**src/rtl/alu_pipe_stage.sv**
```systemverilog
// Single-stage ALU with a valid/ready pipeline register and one skid entry.
// The result and flags are registered, so the stage breaks the timing path on both sides.
module alu_pipe_stage #(
  parameter int WIDTH = 4
) (
  input  logic             i_CLK,
  input  logic             i_RST,
  input  logic             i_VALID,
  output logic             o_READY,
  input  logic [2:0]       i_OP,
  input  logic [WIDTH-1:0] i_A,
  input  logic [WIDTH-1:0] i_B,
  output logic             o_VALID,
  input  logic             i_READY,
  output logic [WIDTH-1:0] o_Y,
  output logic             o_C,
  output logic             o_Z,
  output logic             o_V,
  output logic [1:0]       o_STATE
);

  // Handshake: a beat moves on a rising edge only when the sender's valid
  // and the receiver's ready are both high. Once valid is raised, the
  // payload holds until that edge. o_VALID and o_READY come from the state
  // and reset only, so the stage adds no combinational path between the
  // two sides.

  localparam logic [2:0] OP_ADD   = 3'b000;
  localparam logic [2:0] OP_SUB   = 3'b001;
  localparam logic [2:0] OP_AND   = 3'b010;
  localparam logic [2:0] OP_OR    = 3'b011;
  localparam logic [2:0] OP_XOR   = 3'b100;
  localparam logic [2:0] OP_SLT   = 3'b101;
  localparam logic [2:0] OP_SLTU  = 3'b110;
  localparam logic [2:0] OP_PASSB = 3'b111;

  localparam logic [1:0] ST_EMPTY = 2'd0;
  localparam logic [1:0] ST_HALF  = 2'd1;
  localparam logic [1:0] ST_FULL  = 2'd2;

  localparam int RW  = WIDTH + 3;
  localparam int MSB = WIDTH - 1;

  logic [1:0]       state;
  logic [RW-1:0]    main_q;
  logic [RW-1:0]    skid_q;
  logic [RW-1:0]    res;
  logic [WIDTH:0]   add_full;
  logic [WIDTH:0]   sub_full;
  logic [WIDTH-1:0] y;
  logic             c;
  logic             z;
  logic             v;
  logic             in_xfer;
  logic             out_xfer;

  // The extra top bit is the carry for ADD. For SUB it is the borrow.
  assign add_full = {1'b0, i_A} + {1'b0, i_B};
  assign sub_full = {1'b0, i_A} - {1'b0, i_B};

  always_comb begin
    y = '0;
    c = 1'b0;
    v = 1'b0;
    case (i_OP)
      OP_ADD: begin
        y = add_full[WIDTH-1:0];
        c = add_full[WIDTH];
        v = (i_A[MSB] == i_B[MSB]) && (add_full[MSB] != i_A[MSB]);
      end
      OP_SUB: begin
        y = sub_full[WIDTH-1:0];
        c = sub_full[WIDTH];
        v = (i_A[MSB] != i_B[MSB]) && (sub_full[MSB] != i_A[MSB]);
      end
      OP_AND:   y = i_A & i_B;
      OP_OR:    y = i_A | i_B;
      OP_XOR:   y = i_A ^ i_B;
      OP_SLT:   y[0] = $signed(i_A) < $signed(i_B);
      OP_SLTU:  y[0] = i_A < i_B;
      OP_PASSB: y = i_B;
      default:  y = '0;
    endcase
    z   = (y == '0);
    res = {y, c, z, v};
  end

  assign o_READY  = ~i_RST & (state != ST_FULL);
  assign o_VALID  = ~i_RST & (state != ST_EMPTY);
  assign in_xfer  = i_VALID & o_READY;
  assign out_xfer = o_VALID & i_READY;

  always_ff @(posedge i_CLK or posedge i_RST) begin
    if (i_RST) begin
      state  <= ST_EMPTY;
      main_q <= '0;
      skid_q <= '0;
    end else begin
      case (state)
        ST_EMPTY: begin
          if (in_xfer) begin
            main_q <= res;
            state  <= ST_HALF;
          end
        end
        ST_HALF: begin
          if (in_xfer && out_xfer) begin
            main_q <= res;
          end else if (in_xfer) begin
            skid_q <= res;
            state  <= ST_FULL;
          end else if (out_xfer) begin
            state  <= ST_EMPTY;
          end
        end
        ST_FULL: begin
          // Input is blocked here, so the skid entry is the next result out.
          if (out_xfer) begin
            main_q <= skid_q;
            state  <= ST_HALF;
          end
        end
        default: state <= ST_EMPTY;
      endcase
    end
  end

  assign {o_Y, o_C, o_Z, o_V} = main_q;
  assign o_STATE = state;

endmodule

```
**config.mk**
```make
export PLATFORM = asap7
export DESIGN_NAME = alu_pipe_stage
export DESIGN_NICKNAME = d
export VERILOG_FILES = /design/src/rtl/alu_pipe_stage.sv
export SDC_FILE = /design/constraint.sdc
export NUM_CORES = 1
export LEC_CHECK = 0
export ABC_AREA = 1
export BUFFER_PORTS_ARGS = -buffer_cell BUFx2_ASAP7_75t_R
export CAP_MARGIN = 30
export CORE_MARGIN = 1.2
export CORE_UTILIZATION = 45
export CORNER = WC
export DETAILED_ROUTE_END_ITERATION = 7
export PLACE_DENSITY = 0.7
export RECOVER_POWER = 50
export SYNTH_ARGS = -nofsm -noshare
export SYNTH_HDL_FRONTEND = slang
export SYNTH_SLANG_ARGS = --single-unit
```
**constraint.sdc**
```tcl
# times in ps, capacitances in fF
create_clock -name i_CLK -period 605 [get_ports i_CLK]
set_input_delay 30.25 -clock i_CLK [delete_from_list [all_inputs] [get_ports i_CLK]]
set_output_delay 30.25 -clock i_CLK [all_outputs]
set_load 0.5 [all_outputs]
```
Word-level counts from Yosys, hierarchy flattened --
Index checks and enable logic that the tools add are counted.
Operators by class: order comparisons 2, bitwise logic cells 9, multiplexer cells 14, reduce and logical (&&, ||, !) cells 11, equal/unequal tests 19, add/subtract/negate cells 2
Operator list (count):
- two-way mux 7 bit | 3
- one-hot mux 7 bit (3 select lines) | 1
- one-hot mux 3 bit (6 select lines) | 1
- == test 3 bit (second input constant) | 4
- two-way mux 2 bit | 5
- inequality test 2 bit (second input constant) | 5
- < comparator 4 bit | 2
- one-hot mux 1 bit (8 select lines) | 1
- AND reduction 4 bit | 2
- == test 3 x 2 -> 1 bit (second input constant) | 2
- one-hot mux 2 bit (3 select lines) | 1
- adder 4 x 4 -> 5 bit | 1
- subtractor 4 x 4 -> 5 bit | 1
- AND 1 bit | 4
- AND 4 bit | 1
- logical NOT 4 bit | 1
- bitwise OR 4 bit | 1
- one-hot mux 1 bit (2 select lines) | 2
- XOR 4 bit | 1
- == test 3 x 1 -> 1 bit (second input constant) | 1
- logical AND 1 bit | 3
- logical NOT 3 bit | 1
- inequality test 1 bit | 3
- inequality test 3 bit (second input constant) | 1
- 8 further kinds | 9
Storage, ports and cells: word-level logic and storage cells 60, output and inout bits 11, register bits 16, bits of input ports 15

Logic depth before layout (Yosys ltp) --
Gate-level depths: netlist of run 1.
depth after elaboration 7, mapped depth 14, gate-level depth less buffers 14

Worst setup path after synthesis of run 1 --
OpenSTA, ideal clock, no wires.
kind input-to-reg, start point input port i_A[0], end point register main_q[1], stages 14, arrival 426.8 ps, path buffers 0, setup slack 141.3 ps, setup time 36.9 ps, required time 568.1 ps, path through AND2x2 -> FAx1 -> INVx1 -> FAx1 -> INVx1 -> FAx1 -> INVx1 -> NAND3x1 -> OAI21x1 -> NOR2x1 -> NAND2x1 -> NOR3x1 -> AOI21x1 -> OAI21x1
Between the ends: longest elaborated chain between the ends 5, elaborated cells on any way between the ends 13, classes of those cells add/sub (2); order compare (2); mux (5); bitwise (3); reduce/logical (1)
Ends and longest elaborated chain:
- start: declaration | RTL line 11 | input logic [WIDTH-1:0] i_A,
- subtractor 4 x 4 -> 5 bit, or another cell as far along | RTL line 59 | assign sub_full = {1'b0, i_A} - {1'b0, i_B};
- one-hot mux 1 bit (8 select lines) or one-hot mux 3 bit (6 select lines) (tied branches) | RTL line 65 | case (i_OP)
- logical NOT 4 bit (*) | RTL line 84 | z = (y == '0);
- two-way mux 7 bit (on tied branches) | RTL line 107, 101
- one-hot mux 7 bit (3 select lines) (*) | RTL line 99 | case (state)
- end signal: assignment | RTL line 102 | main_q <= res;
- end signal: assignment | RTL line 108 | main_q <= res;
- end signal: assignment | RTL line 119 | main_q <= skid_q;
- end: declaration | RTL line 45 | logic [RW-1:0] main_q;
Mark *: on every way between the ends. The rest lies on a longest branch, timed or not. The select of a mux whose other input is x is not followed. A chain may end at the register's enable or synchronous reset.

Final worst setup path of run 1 --
start point input port i_A[0], end point register skid_q[1]
Between the ends: longest elaborated chain between the ends 3, elaborated cells on any way between the ends 10, classes of those cells add/sub (2); order compare (2); mux (2); bitwise (3); reduce/logical (1)
Ends and longest elaborated chain:
- subtractor 4 x 4 -> 5 bit, or another cell as far along | RTL line 59
- one-hot mux 1 bit (8 select lines) or one-hot mux 3 bit (6 select lines) (tied branches) | RTL line 65
- logical NOT 4 bit (*) | RTL line 84
- end signal: assignment | RTL line 110 | skid_q <= res;
- end: declaration | RTL line 46 | logic [RW-1:0] skid_q;
Mark *: on every way between the ends. The rest lies on a longest branch, timed or not.

==> results of run 1 <==
-- per-layer routing --
| metal | part of all wire, % | vias to the layer above |
|---|---|---|
| M7 | 0 | - |
| M6 | 0 | 0 |
| M5 | 3.1 | 0 |
| M4 | 7.2 | 15 |
| M3 | 51 | 66 |
| M2 | 39 | 847 |
| M1 | - | 650 |
-- cell families after synthesis --
kind of cell,share of synthesized area (%)
flops,26.0
xor+xnor,3.44
buf+inv,9.26
fa+ha+maj,4.38
compound gates,20.4
simple gates,36.3
other cells,0.188
-- worst paths after layout --
| check | startpoint | end | slack, ps | cells past startpoint |
|---|---|---|---|---|
| setup / recovery | i_A[0] | skid_q[1]$_DFFE_PP0P_ | 142 | 15 |
| hold / removal | i_READY | o_STATE[1]$_DFFE_PP0P_ | 13 | 3 |
| setup reg to reg | o_STATE[0]$_DFFE_PP0P_ | main_q[3]$_DFFE_PP0P_ | 175 | 7 |
| hold reg to reg | main_q[0]$_DFFE_PP0P_ | main_q[0]$_DFFE_PP0P_ | 101 | 3 |
| max in group asynchronous | i_RST | main_q[4]$_DFFE_PP0P_ | 528 | 2 |
| min in group asynchronous | i_RST | o_STATE[1]$_DFFE_PP0P_ | 26 | 2 |
-- power breakdown --
group,switching (mW),leakage [nW],total (mW),internal (mW)
registers,0.00942,36.2,0.0501,0.0406
logic,0.0333,198,0.0668,0.0332
clock network,0.00744,6.13,0.0157,0.00831
-- stage by stage --
stage,cells,cell area [µm²],worst slack (ps)
CTS,280,27.0,140
finish,280,27.0,142
detailed placement,276,26.6,64.2
global placement,276,26.6,71.0
global route,280,27.0,112
floorplan,205,24.0,141
-- registers in the layout (all words and copies together), names as in the netlist --
register  flops
o_STATE       2
skid_q        7
main_q        7
-- critical path: stages --
cell and delay (ps):
BUFx2 31, AND2x2 36, FAx1 30, INVx1 28
FAx1 42, INVx1 37, FAx1 60, INVx1 24
NAND3x1 31, OAI21x1 24, NOR2x1 21, NAND2x1 26
NOR3x1 30, NAND2x1 20, AOI21x1 20
-- cells in the final DEF, fill, tap and decap left out, types with 4 or more instances in the layout --
cell,synthesis,layout
AND2x2,6,6
AO21x1,9,9
AO21x2,4,4
AOI21x1,7,7
BUFx2,3,29
DFFASRHQNx1,16,16
FAx1,5,5
INVx1,29,29
NAND2x1,23,23
NAND3x1,4,4
NOR2x1,30,30
NOR3x1,7,7
OAI21x1,13,13
OR3x1,4,4
TIEHIx1,1,16
-- layout make-up --
type	count	area, µm²
Fill cell	287	23.0
Tie cell	16	0.700
Tap cell	52	1.52
Timing Repair Buffer	26	1.90
Multi-Input combinational cell	135	15.0
Sequential cell	16	6.07
Clock buffer	4	0.394
Inverter	31	1.41
==> reports/metrics.csv, run 1 <==
metric;value;unit
min-delay worst type;input pin to flip-flop;
Reg clk slew, reported paths;42;ps
Seq/Total Area, Yosys;26.0;%
pin count of the biggest net entering global routing;17;
Resized cells post-CTS;0;
Slew headroom;35.4;%
area delta synth->final;16.0;%
# hold bufs at CTS;0;
Max Slew Vio Count;0;
Primary FF master, synth;DFFASRHQNx1;
Routed M2 length;152;µm
CP Capture Type;flip-flop;
wire length per cell;1.40;µm
Initial Util;46.6;%
1st-pass router iterations;2;
Fin Hold WS;12.6;ps
setup TNS;0;ps
clock skew;4.70;ps
routability cong.;0.507;
H-tree depth;1;
drt via density;5.64;
crit start category;input pin;
Syn Area/Cell;0.123;µm²
DRC Markers;0;
top cells by count, synth;NOR2x1, INVx1, NAND2x1, DFFASRHQNx1, OAI21x1;
Rows;26;
Overall Global Routing Usage;5.54;%
Slew @ Worst Pin;207;ps
antenna violation net count after detailed routing;0;
Yosys reg bits;16;
post-CTS setup buffers;0;
Vias;1578;
grt M4 use;1.13;%
post-layout util;54.0;%
max_cap viols;0;
Req. time, crit path;635;ps
largest area contributor in the netlist;DFFASRHQNx1;
Port Buf Inserts;25;
final wirelength;391;µm
CP arrival;493;ps
CTS buffer count;3;
first-pass GRT wire length;661;µm
DRT iter0 DRCs;29;
Synth warnings;1;
M3 routed WL;198;µm
Post-synth ARST share;100;%
Diodes inserted;0;
TritonCTS Sinks;16;
Crit Path Category;input pin to flip-flop;
Clock Path Buffers;2;
status;completed;
Max VDD drop;0.906;mV
Final Hold Vio Count;0;
fin crit share;76.6;%
synthesized area;23.3;µm²
share of the synthesized area in the top cell type;26.0;%
largest cells by area after synthesis;DFFASRHQNx1, NOR2x1, NAND2x1;
unrepaired setup endpoints after global routing;false;
endpoints failing setup;0;
worst-path fanout max;4;
Post-DP HPWL;325;µm
final net count;249;
GR peak layer;M2;
CTS Root Cell;BUFx2;
PD cells;4910;nW/µm²
Max Clock Freq;2160;MHz
wire length on M4;28;µm
most frequent cell after synthesis;NOR2x1;
GR Overflow Total;0;
Post-Syn Instances;190;
Lkg Pwr;241;nW
M3 usage in global routing;11.3;%
# IOs;26;
Die Y;9.60;µm
min cycle time layout;463;ps
Skew-Pair Late Insertion Delay;64;ps
Die X-Extent;9.60;µm
CTS tree;done;
Tot Pwr;0.133;mW
GRT M2 Usage;12.6;%
core area;50.0;µm²
share of cells above drive strength 1;25.4;%
full die area;92.1;µm²
via count of the first global-routing pass;1499;
unique cell type count in the Yosys netlist;32;
(Power assumes the default switching activity.)
==> run 2, diff against run 1 <==
- PLACE_DENSITY: 0.7 -> 0.72
- clock period: 605 -> 405 ps (I/O delays scaled with it)
==> run 2 against run 1 <==
The flow now finishes with violations (negative setup slack). Combinational power is 66% higher. Largest cell class unchanged. Highest routed layer unchanged. Worst hold slack better by 7.8 ps. Sequential share of layout area is 2.1 points lower. Total power is 52% higher. Critical endpoint is now main_q[6]$_DFFE_PP0P_.
==> reports/metrics.csv, run 2 (synthesis gave the netlist of run 1 again) <==
metric;value;unit
1st-pass router iterations;2;
most frequent cells in the layout;BUFx2, INVx1, NOR2x1, NAND2x1;
failing checks;negative setup slack;
DRC Markers;0;
Final Hold Vio Count;0;
most common cell after layout, fill and taps aside;BUFx2;
crit-path leading delay family;adder cells;
Buf/Inv on CP;4;
antenna violation net count after detailed routing;0;
CP arrival;456;ps
CTS buffer count;3;
Diodes inserted;0;
min cycle time layout;420;ps
Layout fillers;272;
CP Capture Type;flip-flop;
max_cap viols;0;
GR Overflow Total;0;
Crit Path Category;input pin to flip-flop;
CP cell instances;BUFx12f, AND2x4, FAx1, INVx1, FAx1, INVx1, FAx1, INVx1, NAND3x1, OAI21x1, NOR2x1, NAND2x1, NAND2x1, OAI21x1, AO21x2;
Max Slew Vio Count;0;
Clock Path Buffers;2;
Req. time, crit path;441;ps
CTS tree;done;
core area;50.0;µm²
Lkg Pwr;291;nW
# IOs;26;
Port Buf Inserts;25;
status;finished, violations left;
H-tree depth;1;
routability cong.;0.504;
share of cells above drive strength 1;34.3;%
Max Clock Freq;2380;MHz
first-pass GRT wire length;688;µm
CP max-delay cell;FAx1;
clock skew;4.63;ps
Slew headroom;33.2;%
Worst path max stage delay;71;ps
Slew @ Worst Pin;214;ps
Vias;1683;
Die X-Extent;9.60;µm
min-delay worst type;input pin to asynchronous set/reset pin;
DRT iter0 DRCs;15;
Max VDD drop;1.38;mV
worst-path fanout max;3;
post-layout util;59.4;%
CTS Root Cell;BUFx2;
endpoints failing setup;4;
via count of the first global-routing pass;1579;
Reg clk slew, reported paths;41;ps
Post-DP HPWL;341;µm
pin count of the biggest net entering global routing;17;
register area;6.07;µm²
area delta synth->final;27.7;%
crit start category;input pin;
final net count;276;
wire length per cell;1.36;µm
Die Y;9.60;µm
Skew-Pair Late Insertion Delay;63;ps
PD cells;6770;nW/µm²
Initial Util;46.6;%
unrepaired setup endpoints after global routing;true;
full die area;92.1;µm²
drt via density;5.50;
area of the multi-input gates;15.4;µm²
fin crit share;104;%
Tot Pwr;0.201;mW
final wirelength;415;µm
TritonCTS Sinks;16;
final setup margin;-15.1;ps
Rows;26;
Overall Global Routing Usage;5.71;%
==> run 2: per-stage QoR <==
step / cells / setup WS (ps) / setup TNS, ps / area, µm² / hold WS [ps]
CTS: 305 / -26.3 / -92.9 / 29.3 / 21.2
detailed placement: 300 / -101 / -712 / 28.5 / 97.6
finish: 306 / -15.1 / -47.9 / 29.7 / 20.4
global placement: 300 / -87.7 / -593 / 28.5 / 97.7
floorplan: 205 / -44.2 / -168 / 24.0 / 42.9
global route: 306 / -29.7 / -137 / 29.7 / 25.0
==> run 2: worst paths after layout <==
path,from,to,slack [ps],cells after the start
max in group asynchronous,i_RST,main_q[3]$_DFFE_PP0P_,332,2
min in group i_CLK,i_READY,o_STATE[1]$_DFFE_PP0P_,26,4
setup / recovery,i_B[0],main_q[6]$_DFFE_PP0P_,-15,15
hold reg to reg,main_q[0]$_DFFE_PP0P_,main_q[0]$_DFFE_PP0P_,101,3
hold / removal,i_RST,o_STATE[0]$_DFFE_PP0P_,20,2
setup reg to reg,o_STATE[0]$_DFFE_PP0P_,main_q[3]$_DFFE_PP0P_,8,8
==> run 2: cell type report <==
| cell class | count | area share [%] |
|---|---|---|
| multi-input combinational | 136 | 51.7 |
| sequential | 16 | 20.4 |
| tap | 52 | 5.10 |
| clock buffer | 3 | 0.735 |
| timing repair buffer | 52 | 15.0 |
| tie | 16 | 2.35 |
| inverter | 31 | 4.75 |
==> run 2: metal layers <==
layer	GRT usage (%)	routed length [µm]	up-vias
M7	0	0	-
M6	0	0	0
M5	1.79	11	0
M4	1.41	32	15
M3	11.9	220	67
M2	12.6	150	897
M1	-	-	704
==> run 2: worst reg2reg max path, delay by kind of cell (launching register included) <==
family,cells,stage delay [ps]
compound gates,1,21
simple gates,6,210
flops,1,120
buf+inv,1,23
==> run 2: power by group <==
part / leakage, nW / total [mW] / switching, mW / internal (mW)
clock: 2.83 / 0.0166 / 0.0106 / 0.00598
sequential: 36.2 / 0.0735 / 0.0127 / 0.0607
combinational: 252 / 0.111 / 0.0540 / 0.0571
==> run 2: repair_timing <==
| action | in CTS | in global routing |
|---|---|---|
| cloned | 0 | 1 |
| endpoints found under the setup margin | 6 | 9 |
| setup buffers | 2 | 0 |
| pin swaps | 13 | 9 |
| gates resized for setup | 10 | 5 |
| hold buffers | 0 | 0 |
==> run 3, diff against run 2 <==
==> constraint.sdc (replaced) <==
# times in ps, capacitances in fF
create_clock -name i_CLK -period 405 [get_ports i_CLK]
set_input_delay 40.5 -clock i_CLK [delete_from_list [all_inputs] [get_ports i_CLK]]
set_output_delay 40.5 -clock i_CLK [all_outputs]
set_load 0.5 [all_outputs]
==> run 3 against run 2 <==
The flow still finishes with violations (negative setup slack). Cell area increased by 2.5%. Sequential power about the same. Count of clock-buffer cells in the layout rose by 1. Non-clock buffer count is 7 higher. Maximum frequency decreased by 6.5%. First-iteration DRC count increased by 140%. Worst hold slack lost 3.7 ps.
==> reports/metrics.csv, run 3 (synthesis gave the netlist of run 1 again) <==
metric;value;unit
Rows;26;
Comb power frac;53.8;%
CTS Root Cell;BUFx2;
worst-path fanout max;3;
PD cells;6920;nW/µm²
core area;50.0;µm²
CP Capture Type;flip-flop;
share of cells above drive strength 1;37.0;%
Port Buf Inserts;25;
Overall Global Routing Usage;5.58;%
Crit Path Category;input pin to flip-flop;
# IOs;26;
Worst path max stage delay;74;ps
Initial Util;46.6;%
Skew-Pair Late Insertion Delay;63;ps
CTS buffer count;3;
first-pass GRT wire length;685;µm
Diodes inserted;0;
Max Clock Freq;2230;MHz
DRC Markers;0;
antenna violation net count after detailed routing;0;
min cycle time layout;449;ps
clock skew;4.22;ps
Pint;0.132;mW
Req. time, crit path;442;ps
GR Overflow Total;0;
final wirelength;404;µm
Post-DP HPWL;330;µm
area delta synth->final;30.8;%
post-route insts no fill;314;
Slew @ Worst Pin;210;ps
full die area;92.1;µm²
pin count of the biggest net entering global routing;17;
max_cap viols;0;
CP cell instances;BUFx12f, AND2x4, FAx1, INVx1, FAx1, INVx1, FAx1, INVx1, NAND3x1, OAI21x1, NOR2x1, NAND2x1, NAND2x1, OAI21x1, AO21x2;
dpl cell area;28.8;µm²
Slew headroom;34.5;%
Hold Crit Depth;3;
r2r worst-path depth;7;
most frequent cells in the layout;BUFx2, NOR2x1, INVx1, NAND2x1;
setup TNS;-132;ps
Placed Cells;302;
DRT iter0 DRCs;36;
Clk pwr share;11.2;%
min-delay worst type;input pin to flip-flop;
unrepaired setup endpoints after global routing;true;
status;finished, violations left;
routability cong.;0.517;
switching power;0.0788;mW
Final Hold Vio Count;0;
Max VDD drop;1.49;mV
Critical R2R Launch;o_STATE[0]$_DFFE_PP0P_;
Buf/Inv on CP;4;
reg2reg setup slack;1;ps
# hold bufs at CTS;0;
final net count;283;
drt via density;5.61;
Reg clk slew, reported paths;42;ps
Die Y;9.60;µm
wire length per cell;1.29;µm
most common cell after layout, fill and taps aside;BUFx2;
CP max-delay cell;FAx1;
fin area;30.5;µm²
fin crit share;111;%
crit-path leading delay family;adder cells;
WHS Endpoint;o_STATE[1]$_DFFE_PP0P_;
H-tree depth;1;
Sw Share;37.4;%
Hold Startpoint;i_READY;
CTS tree;done;
failing checks;negative setup slack;
final setup margin;-44.3;ps
via count of the first global-routing pass;1697;
Vias;1760;
Reg power frac;35.0;%
crit start category;input pin;
worst r2r dst;main_q[0]$_DFFE_PP0P_;
Die X-Extent;9.60;µm
Lkg Pwr;305;nW
endpoints failing setup;5;
Clock Path Buffers;2;
CP arrival;486;ps
1st-pass router iterations;2;
TritonCTS Sinks;16;
Layout fillers;265;
Max Slew Vio Count;0;
-- run 3: worst reg2reg max path, stage by stage, from the launching register on --
cell and delay [ps]:
DFFASRHQNx1 122, AND2x2 54, NOR2x2 21, NAND2x2 19, OR3x2 67, NAND2x2 42, NOR2x1 32, AOI21x1 21
-- run 3: per-layer routing --
metal  up-vias  global-route usage [%]  wire, µm
M3          79                    12.3       208
M7           -                       0         0
M1         719                       -         -
M5           2                    2.22        20
M2         943                    11.5       142
M4          17                   0.907        32
M6           0                       0         0
-- run 3: power groups by stage --
stage / combinational, mW / sequential [mW] / clock [mW]
after floorplan: 0.0828 / 0.0739 / 0
after global placement: 0.108 / 0.0744 / 0
after detailed placement: 0.109 / 0.0746 / 0
after CTS: 0.111 / 0.0737 / 0.0238
after global routing: 0.121 / 0.0748 / 0.0248
final: 0.114 / 0.0737 / 0.0236
-- run 3: how the worst max path moves through the flow --
stage	start	to	cells past startpoint
finish	i_B[0]	main_q[6]$_DFFE_PP0P_	15
global route	i_B[0]	main_q[1]$_DFFE_PP0P_	15
CTS	i_B[0]	main_q[6]$_DFFE_PP0P_	15
detailed placement	i_B[0]	main_q[1]$_DFFE_PP0P_	12
global placement	i_B[0]	main_q[6]$_DFFE_PP0P_	15
floorplan	i_A[0]	main_q[1]$_DFFE_PP0P_	14
-- run 3: repair_timing --
action,CTS,global route
pin swaps,14,19
resized for setup,11,7
setup buffers,3,5
cloned,0,1
hold endpoints to repair,0,0
endpoints found under the setup margin,10,10
-- run 3: area by class of cell --
cell class | count | area, µm² | share of cell area, %
clock buffers | 4 | 0.394 | 1.29
well taps | 52 | 1.52 | 4.98
inverters | 31 | 1.47 | 4.83
repair buffers | 59 | 4.96 | 16.3
multi-input cells | 136 | 15.4 | 50.4
flip-flops and latches | 16 | 6.07 | 19.9
tie cells | 16 | 0.700 | 2.30
-- run 3: stage by stage --
| stage | utilization [%] | total power [mW] | setup slack [ps] | hold WS [ps] |
|---|---|---|---|---|
| after CTS | 59.5 | 0.208 | -44.3 | 19.4 |
| after global placement | 57.5 | 0.183 | -111 | 96.6 |
| after detailed placement | 57.5 | 0.184 | -121 | 96.6 |
| after floorplan | - | 0.157 | -64.5 | 63.2 |
| after global routing | 60.9 | 0.221 | -71.3 | 14.9 |
| final | 60.9 | 0.211 | -44.3 | 16.8 |
